$ cat src/rtl/vm_change_dispenser.sv
// ---------------------------------------------------------------------------
// vm_change_dispenser
//
// Change-payout controller. Accepts a change request (in Rs.5 units) and
// pays it out one coin at a time from the Rs.10 and Rs.5 tubes. Each coin is
// driven as a timed solenoid pulse followed by a mandatory low gap. The block
// tracks tube inventory from customer deposits and reports completion,
// flagging shortage when the tubes cannot cover the request.
//
// Optional feature macro: VM_CHANGE_PRECHECK_EN
//   When defined, an extra CHECK cycle after accept decides up front whether
//   the current inventory can pay the whole request. If it cannot, nothing is
//   ejected and the request completes immediately with short=1.
//   When undefined, payout is greedy and partial: pay what the tubes allow,
//   then finish with short=1 if anything is still owed.
//
// Parameters:
//   PULSE_CYC  eject pulse width in cycles (>=1)
//   GAP_CYC    low time after each pulse in cycles (>=1)
//   TUBE_MAX   tube capacity in coins (<=31)
//
// Ports:
//   clk         system clock, rising edge
//   rst         synchronous active-high reset
//   req_valid   change request present
//   req_units   change owed, in Rs.5 units
//   req_ready   high only when idle (request is accepted on that edge)
//   dep_5       1-cycle pulse: coin routed into the Rs.5 tube
//   dep_10      1-cycle pulse: coin routed into the Rs.10 tube
//   eject_5     Rs.5 solenoid drive
//   eject_10    Rs.10 solenoid drive
//   busy        high whenever not idle
//   done        1-cycle completion pulse
//   short       valid with done: request not fully paid
//   paid_units  units paid for the current/last request
//   cnt_5       Rs.5 tube inventory
//   cnt_10      Rs.10 tube inventory
// ---------------------------------------------------------------------------
module vm_change_dispenser #(
    parameter int PULSE_CYC = 4,
    parameter int GAP_CYC   = 2,
    parameter int TUBE_MAX  = 31
) (
    input  logic       clk,
    input  logic       rst,
    input  logic       req_valid,
    input  logic [7:0] req_units,
    output logic       req_ready,
    input  logic       dep_5,
    input  logic       dep_10,
    output logic       eject_5,
    output logic       eject_10,
    output logic       busy,
    output logic       done,
    output logic       short,
    output logic [7:0] paid_units,
    output logic [4:0] cnt_5,
    output logic [4:0] cnt_10
);

    typedef enum logic [2:0] {
        IDLE,
        CHECK,
        SEL,
        PULSE,
        GAP,
        DONE
    } state_t;

    // Timers load "width - 1" and count down to zero.
    localparam logic [7:0] PULSE_LAST = 8'(PULSE_CYC - 1);
    localparam logic [7:0] GAP_LAST   = 8'(GAP_CYC - 1);
    localparam logic [4:0] TUBE_FULL  = 5'(TUBE_MAX);

    state_t     state;
    logic [7:0] rem;
    logic [7:0] timer;

    logic       pick_10;
    logic       pick_5;
    logic [7:0] pick_units;

    assign req_ready = (state == IDLE);
    assign busy      = (state != IDLE);

    // Coin selection for the current SEL cycle: prefer Rs.10 whenever at
    // least two units are owed, otherwise fall back to Rs.5.
    // NOTE: every signal written in always_comb gets a default first, so no
    // path leaves it unassigned and no latch is inferred.
    always_comb begin
        pick_10    = 1'b0;
        pick_5     = 1'b0;
        pick_units = 8'd0;
        if (state == SEL) begin
            if (rem >= 8'd2 && cnt_10 != 5'd0) begin
                pick_10    = 1'b1;
                pick_units = 8'd2;
            end else if (rem != 8'd0 && cnt_5 != 5'd0) begin
                pick_5     = 1'b1;
                pick_units = 8'd1;
            end
        end
    end

    // Tube update: a deposit and a same-cycle eject cancel out; a lone
    // deposit into a full tube is dropped.
    function automatic logic [4:0] tube_next(input logic [4:0] cnt,
                                             input logic       dep,
                                             input logic       dec);
        logic [4:0] nxt;
        nxt = cnt;
        if (dec && !dep) begin
            nxt = cnt - 5'd1;
        end else if (!dec && dep && cnt < TUBE_FULL) begin
            nxt = cnt + 5'd1;
        end
        return nxt;
    endfunction

`ifdef VM_CHANGE_PRECHECK_EN
    // Best-case payout: use as many Rs.10 coins as fit, then the remainder
    // must be covered by Rs.5 coins.
    logic [7:0] half_rem;
    logic [7:0] tens_used;
    logic [7:0] need_5;
    logic       payable;

    always_comb begin
        half_rem  = rem >> 1;
        tens_used = ({3'b000, cnt_10} < half_rem) ? {3'b000, cnt_10} : half_rem;
        need_5    = rem - (tens_used << 1);
        payable   = (need_5 <= {3'b000, cnt_5});
    end
`endif

    // NOTE: sequential state uses non-blocking assignments so every register
    // samples pre-edge values regardless of statement order.
    always_ff @(posedge clk) begin
        if (rst) begin
            state      <= IDLE;
            rem        <= 8'd0;
            timer      <= 8'd0;
            paid_units <= 8'd0;
            cnt_5      <= 5'd0;
            cnt_10     <= 5'd0;
            eject_5    <= 1'b0;
            eject_10   <= 1'b0;
            done       <= 1'b0;
            short      <= 1'b0;
        end else begin
            // Deposits are counted in every state.
            cnt_5  <= tube_next(cnt_5, dep_5, pick_5);
            cnt_10 <= tube_next(cnt_10, dep_10, pick_10);
            done   <= 1'b0;
            short  <= 1'b0;

            case (state)
                IDLE: begin
                    if (req_valid) begin
                        rem        <= req_units;
                        paid_units <= 8'd0;
`ifdef VM_CHANGE_PRECHECK_EN
                        state      <= CHECK;
`else
                        state      <= SEL;
`endif
                    end
                end

`ifdef VM_CHANGE_PRECHECK_EN
                CHECK: begin
                    if (payable) begin
                        state <= SEL;
                    end else begin
                        state <= DONE;
                        done  <= 1'b1;
                        short <= (rem != 8'd0);
                    end
                end
`endif

                SEL: begin
                    if (pick_10 || pick_5) begin
                        state      <= PULSE;
                        timer      <= PULSE_LAST;
                        eject_10   <= pick_10;
                        eject_5    <= pick_5;
                        rem        <= rem - pick_units;
                        paid_units <= paid_units + pick_units;
                    end else begin
                        state <= DONE;
                        done  <= 1'b1;
                        short <= (rem != 8'd0);
                    end
                end

                PULSE: begin
                    if (timer == 8'd0) begin
                        eject_10 <= 1'b0;
                        eject_5  <= 1'b0;
                        timer    <= GAP_LAST;
                        state    <= GAP;
                    end else begin
                        timer <= timer - 8'd1;
                    end
                end

                GAP: begin
                    if (timer == 8'd0) begin
                        state <= SEL;
                    end else begin
                        timer <= timer - 8'd1;
                    end
                end

                DONE: begin
                    state <= IDLE;
                end

                default: begin
                    state <= IDLE;
                end
            endcase
        end
    end

endmodule

$ cat config.mk
export PLATFORM = asap7
export DESIGN_NAME = vm_change_dispenser
export DESIGN_NICKNAME = d
export VERILOG_FILES = /design/src/rtl/vm_change_dispenser.sv
export SDC_FILE = /design/constraint.sdc
export NUM_CORES = 1
export LEC_CHECK = 0
export BUFFER_PORTS_ARGS = -buffer_cell BUFx2_ASAP7_75t_R
export CORE_MARGIN = 1
export CORE_UTILIZATION = 50
export CORNER = BC
export DETAILED_ROUTE_END_ITERATION = 10
export PLACE_DENSITY = 0.72
export SKIP_CTS_REPAIR_TIMING = 1
export SYNTH_ARGS = -nofsm -noshare
export SYNTH_HDL_FRONTEND = slang
export SYNTH_SLANG_ARGS = --single-unit
$ cat constraint.sdc
# times in ps, capacitances in fF
create_clock -name clk -period 740 [get_ports clk]
set_input_delay 222 -clock clk [delete_from_list [all_inputs] [get_ports clk]]
set_output_delay 222 -clock clk [all_outputs]
set_load 1 [all_outputs]
==> key figures, run 1 <==
Synth
  – Area share of and/or/nand/nor cells after synthesis: 28.4%
  – Ys async rst share: 0%
  – Synth Flop Type: DFFHQNx1
  – Post-synthesis adder-cell area fraction: 2.68%
  – Netlist Area Pre-Place: 38.0 µm²
  – Number of synthesized register bits: 41
  – Leading area contributor after synthesis: DFFHQNx1
  – Ys Warns: 1
  – Sequential share of the synthesized area: 31.4%
  – Synth area leaders: DFFHQNx1 (31%), NAND2x1 (5.3%), INVx1 (5.1%)
  – Syn Inst Count: 308
  – Post-Syn Area per Cell: 0.124 µm²
  – Syn Nets: 326
  – Post-synth top area share: 31.4%
  – XOR/XNOR Fraction of Synth Area: 2.11%
  – Post-synthesis compound-gate area fraction: 27.3%
  – Post-synth cell types: 41
  – Main combinational cell family by area after synthesis: simple AND/OR/NAND/NOR gates

Power
  – Comb power frac: 60.6%
  – Maximum vdd ir drop: 2.42 mV
  – Cell internal pwr: 280 µW
  – Clock share of power: 8.4%
  – Sequential power share: 30.9%
  – Switch share: 45.1%
  – Leakage power: 25.6 nW
  – Switching Power: 229 µW
  – PwrDens: 12100 nW/µm²

Floorplan
  – Core area: 75.1 µm²
  – Initial Utilization: 50.6%
  – Die Y: 10.7 µm
  – Die Wd: 10.7 µm
  – Num ports: 37
  – Rows: 32
  – Die Area: 115 µm²

Cells and area
  – Area grow syn2layout: 10.5%
  – Design Area, Final: 42.0 µm²
  – Most common cell after layout, fill and taps aside: INVx1
  – Filler cells: 424
  – Antenna diodes: 0
  – Share of layout cells above drive strength 1: 32.2%
  – Nets@finish: 356
  – Commonest cells after routing, fill and taps aside: INVx1 (44), BUFx2 (42), DFFHQNx1 (41), NAND2x1 (23)

Min path
  – Hold WC Path Type: register to register

Timing
  – Relative slew slack: 51.3%
  – Endpoints failing setup: 0
  – Setup TNS: 0 ps
  – Skew final: 4.07 ps
  – Hold Violations, Final: 0
  – Max-slew violation count: 0
  – RSZ-0062 raised after global routing: no
  – Tcrit/Tclk final: 51.7%
  – Fin crit period: 383 ps
  – Worst Max-Slew Pin Slew: 156 ps
  – Highest Clock Rate: 2610 MHz

Detailed routing
  – Vias per cell: 6.86
  – Antenna viol nets, final: 0
  – Initial DRC count: 72
  – Drt first pass iters: 4
  – Total routed wirelength: 674 µm
  – Vias: 2766
  – DRC viols: 0
  – Avg WL per Cell: 1.67 µm

Setup path
  – Crit path max fanout: 6
  – Internal reg-to-reg setup slack: 412 ps
  – CP Capture Type: register
  – Kind of critical path: input port to register
  – Crit path arrival time: 415 ps
  – Critical Path Source Type: input port
  – CP Data Required Time: 772 ps

CTS
  – Reg clk slew, reported paths: 29 ps
  – Htree depth: 2
  – Clock sinks: 41
  – TritonCTS clock tree: done
  – Worst skew pair latency: 40 ps
  – Buffer depth of the longest clock path: 2
  – CTS root buffer: BUFx2
  – Total CTS buffers: 5

Global route
  – Pin count of the biggest net entering global routing: 24
  – Grt total ovfl: 0
  – First-pass GRT wire length: 1.13 mm
  – Vias in the first global route: 2678
  – All-layer global routing usage: 7.51%

Placement
  – DP Area: 41.4 µm²
  – DP Wirelength: 511 µm
  – Placer Congestion: 0.561
  – PortBufs: 36

Status
  – Run status: finished, final reports clean

Run
  – MaxCap Viol Count: 0
worst max-delay path: stages:
cell	delay, ps
BUFx2	15
OR3x1	33
INVx1	23
FAx1	25
INVx1	16
FAx1	20
INVx1	10
OR4x2	14
AND4x1	22
AO21x1	12
routing by layer:
layer | wire (µm) | share of wire [%] | GRT usage, %
M2 | 275 | 41 | 17.5
M3 | 328 | 49 | 15.0
M4 | 54 | 8.0 | 2.27
M5 | 15 | 2.2 | 1.84
M6 | 0 | 0 | 0
M7 | 0 | 0 | 0
final timing paths:
path | startpoint | to | cells after the start
worst max-delay path | dep_5 | cnt_5[3]$_SDFFE_PP0P_ | 10
worst min-delay path | rem[0]$_SDFFE_PP0P_ | short$_SDFF_PP0_ | 1
worst max register to register | rem[2]$_SDFFE_PP0P_ | cnt_5[3]$_SDFFE_PP0P_ | 12
worst min register to register | rem[0]$_SDFFE_PP0P_ | short$_SDFF_PP0_ | 1
registers in the layout, summed over array words and instances, names as in the netlist:
register	flops
paid_units	8
rem	8
timer	8
cnt_10	5
cnt_5	5
state	3
done	1
eject_10	1
eject_5	1
short	1
power groups by stage:
stage | Sequential, mW | Clock (mW) | Combinational [mW]
2_1_floorplan | 0.154 | 0 | 0.285
3_3_place_gp | 0.161 | 0 | 0.305
5_1_grt | 0.160 | 0.0455 | 0.323
4_1_cts | 0.157 | 0.0436 | 0.308
3_5_place_dp | 0.161 | 0 | 0.307
6_report | 0.157 | 0.0430 | 0.309
cell type report:
type                    count  area (µm²)  area share, %
clock buffers               7       0.554           1.32
clock inverters             1      0.0729          0.173
inverters                  44        1.92           4.58
multi-input cells         210        23.0           54.8
flip-flops and latches     41        12.0           28.5
well taps                  64        1.87           4.44
repair buffers             36        2.62           6.25
kinds of logic after synthesis:
group	count (synthesis)
flip-flops	41
AO/OA/AOI/OAI	86
XOR/XNOR	5
adder cells (fa/ha/maj)	5
AND/OR/NAND/NOR	114
buffers and inverters	57
cells in the mapped netlist (3+ instances only):
master	count
INVx1	44
NAND2x1	23
XNOR2x2	5
DFFHQNx1	41
OR2x2	5
OA211x2	11
AOI21x1	9
AND3x1	16
OAI21x1	8
NOR2x1	17
AND4x1	6
OA21x2	13
OR3x1	14
AND2x2	16
FAx1	5
AO32x1	7
AO21x1	17
OR4x1	4
BUFx3	3
AOI211x1	3
BUFx2	8
OR5x1	3
AO22x1	4
stage by stage:
stage | util [%] | instances | hold WS [ps] | setup WS [ps] | total power, mW
after floorplan | - | 308 | 42.8 | 340 | 0.440
after global placement | 55.1 | 395 | 48.9 | 317 | 0.467
after detailed placement | 55.1 | 395 | 48.3 | 311 | 0.468
after CTS | 55.9 | 403 | 46.9 | 356 | 0.509
after global routing | 55.9 | 403 | 49.5 | 351 | 0.528
final | 55.9 | 403 | 47.5 | 357 | 0.509
Note: power is estimated with default switching activity, not from simulation.
==> run 2: changes to the inputs <==
PLACE_DENSITY = 0.75   (was 0.72)
clock period = 340 ps   (was 740 ps; I/O delays follow)
==> run 2 against run 1 <==
Combinational power rose by 120%. First-iteration DRC count shrank 33%. Hold slack worse by 1.1 ps. Core utilization is 0.72 points higher. Critical path depth is 2 higher. Die area unchanged. Routed wire length up 1.3%. Cell area rose by 1.3%. Critical path type is now register to register. Largest power group unchanged.
==> key figures, run 2 (synthesized netlist as in run 1, its figures left out) <==
CTS
  – Total CTS buffers: 5
  – Worst skew pair latency: 40 ps
  – CTS root buffer: BUFx2
  – Buffer depth of the longest clock path: 2
  – TritonCTS clock tree: done
  – Clock sinks: 41
  – Reg clk slew, reported paths: 27 ps
  – Htree depth: 2

Setup path
  – Kind of critical path: register to register
  – Worst Setup SP: rem[2]$_SDFFE_PP0P_
  – Slowest cell on crit path: DFFHQNx1
  – Crit path arrival time: 363 ps
  – CP Capture Type: register
  – CP Cell Sequence: AND4x2, NAND2x1, AOI21x1, OR3x1, INVx1, FAx1, INVx1, FAx1, INVx1, OR4x2, AND4x1, AO21x1
  – Internal reg-to-reg setup slack: 18 ps
  – CP Data Required Time: 380 ps
  – Crit path max fanout: 6
  – Critical Path Source Type: register
  – Crit Reg-Reg Endpoint: cnt_5[3]$_SDFFE_PP0P_
  – Worst R2R Start: rem[2]$_SDFFE_PP0P_
  – Worst Setup EP: cnt_5[3]$_SDFFE_PP0P_
  – Top cell by count, worst path: INVx1
  – Largest stage delay on the critical path: 52 ps
  – Reg2Reg Depth: 12

Timing
  – Highest Clock Rate: 3100 MHz
  – RSZ-0062 raised after global routing: no
  – Tcrit/Tclk final: 94.8%
  – Hold Violations, Final: 0
  – Fin crit period: 322 ps
  – Setup ws final: 17.7 ps
  – Worst Max-Slew Pin Slew: 62.4 ps
  – Skew final: 3.60 ps
  – Setup TNS: 0 ps
  – Endpoints failing setup: 0
  – Max-slew violation count: 0
  – Relative slew slack: 80.5%

Status
  – Run status: finished, final reports clean

Run
  – MaxCap Viol Count: 0

Cells and area
  – Nets@finish: 363
  – Final core utilization: 56.7%
  – Antenna diodes: 0
  – Top flop regs: paid_units (8), rem (8), timer (8)
  – Area grow syn2layout: 11.9%
  – Share of layout cells above drive strength 1: 33.3%
  – Commonest cells after routing, fill and taps aside: INVx1 (44), BUFx2 (42), DFFHQNx1 (41), NAND2x1 (23)
  – Most common cell after layout, fill and taps aside: INVx1

Placement
  – DP Worst Slack: 19.8 ps
  – PortBufs: 36
  – Placer Congestion: 0.551
  – DP Wirelength: 516 µm

Power
  – PwrDens: 26200 nW/µm²
  – Leakage power: 26.2 nW
  – Maximum vdd ir drop: 5.69 mV

Detailed routing
  – WL M2: 292 µm
  – Antenna viol nets, final: 0
  – Vias per cell: 6.81
  – Detailed-routed wire length on M3: 322 µm
  – DRC viols: 0
  – Drt first pass iters: 3
  – Initial DRC count: 48
  – Total routed wirelength: 683 µm
  – Vias: 2786
  – Avg WL per Cell: 1.67 µm
  – M4 wire len: 49 µm

Global route
  – Pin count of the biggest net entering global routing: 24
  – Vias in the first global route: 2605
  – First-pass GRT wire length: 1.13 mm
  – Grt total ovfl: 0
  – All-layer global routing usage: 7.55%

Floorplan
  – Die Y: 10.7 µm
  – Die Area: 115 µm²
  – Rows: 32
  – Initial Utilization: 50.6%
  – Die Wd: 10.7 µm
  – Num ports: 37
  – Core area: 75.1 µm²

Min path
  – Hold WC Path Type: register to register
  – Hold path depth: 1
==> run 2: cell count changes in the layout (fill, tap and decap cells not counted) <==
cell	before	now
INVx3	1	0
BUFx3	0	7
==> run 2: worst min path at each step <==
| stage | startpoint | end | slack (ps) |
|---|---|---|---|
| after floorplan | rem[0]$_SDFFE_PP0P_ | short$_SDFF_PP0_ | 43 |
| after global placement | rem[0]$_SDFFE_PP0P_ | short$_SDFF_PP0_ | 48 |
| after detailed placement | rem[0]$_SDFFE_PP0P_ | short$_SDFF_PP0_ | 49 |
| after CTS | rem[0]$_SDFFE_PP0P_ | short$_SDFF_PP0_ | 47 |
| after global routing | rem[0]$_SDFFE_PP0P_ | short$_SDFF_PP0_ | 48 |
| final | rem[0]$_SDFFE_PP0P_ | short$_SDFF_PP0_ | 46 |
==> run 2: cell type report <==
cell class | instances | area (µm²)
multi-input cells | 210 | 23.0
inverters | 44 | 1.92
well taps | 64 | 1.87
repair buffers | 43 | 3.24
clock buffers | 7 | 0.554
flip-flops and latches | 41 | 12.0
fillers | 409 | 32.6
==> run 2: routing by layer <==
layer  share of wire, %  global-route usage, %  vias to the layer above
M7                    0                      0                        -
M4                  7.2                   2.49                       25
M3                   47                   14.2                      131
M6                    0                      0                        0
M1                    -                      -                     1140
M2                   43                   18.2                     1490
M5                  2.8                   2.14                        0
==> run 2: power breakdown <==
part	switching, mW	internal [mW]	leakage (nW)	total [mW]
Combinational	0.377	0.312	19.1	0.689
Sequential	0.0630	0.273	6.69	0.336
Clock	0.0580	0.0307	0.348	0.0887
==> run 2: worst max-delay path: cells and delay by family (launching register included) <==
family          cells  cell delay [ps]
simple gates        5              132
flops               1               52
fa+ha+maj           2               51
buf+inv             3               44
compound gates      2               40
==> run 2: through the flow <==
step | instance area [µm²] | power (mW) | hold WS [ps] | std cells
global route | 42.6 | 1.15 | 47.8 | 409
finish | 42.6 | 1.11 | 46.4 | 409
floorplan | 38.0 | 0.957 | 42.8 | 308
global placement | 42.0 | 1.03 | 47.6 | 402
detailed placement | 42.0 | 1.03 | 48.6 | 402
CTS | 42.6 | 1.11 | 46.6 | 409
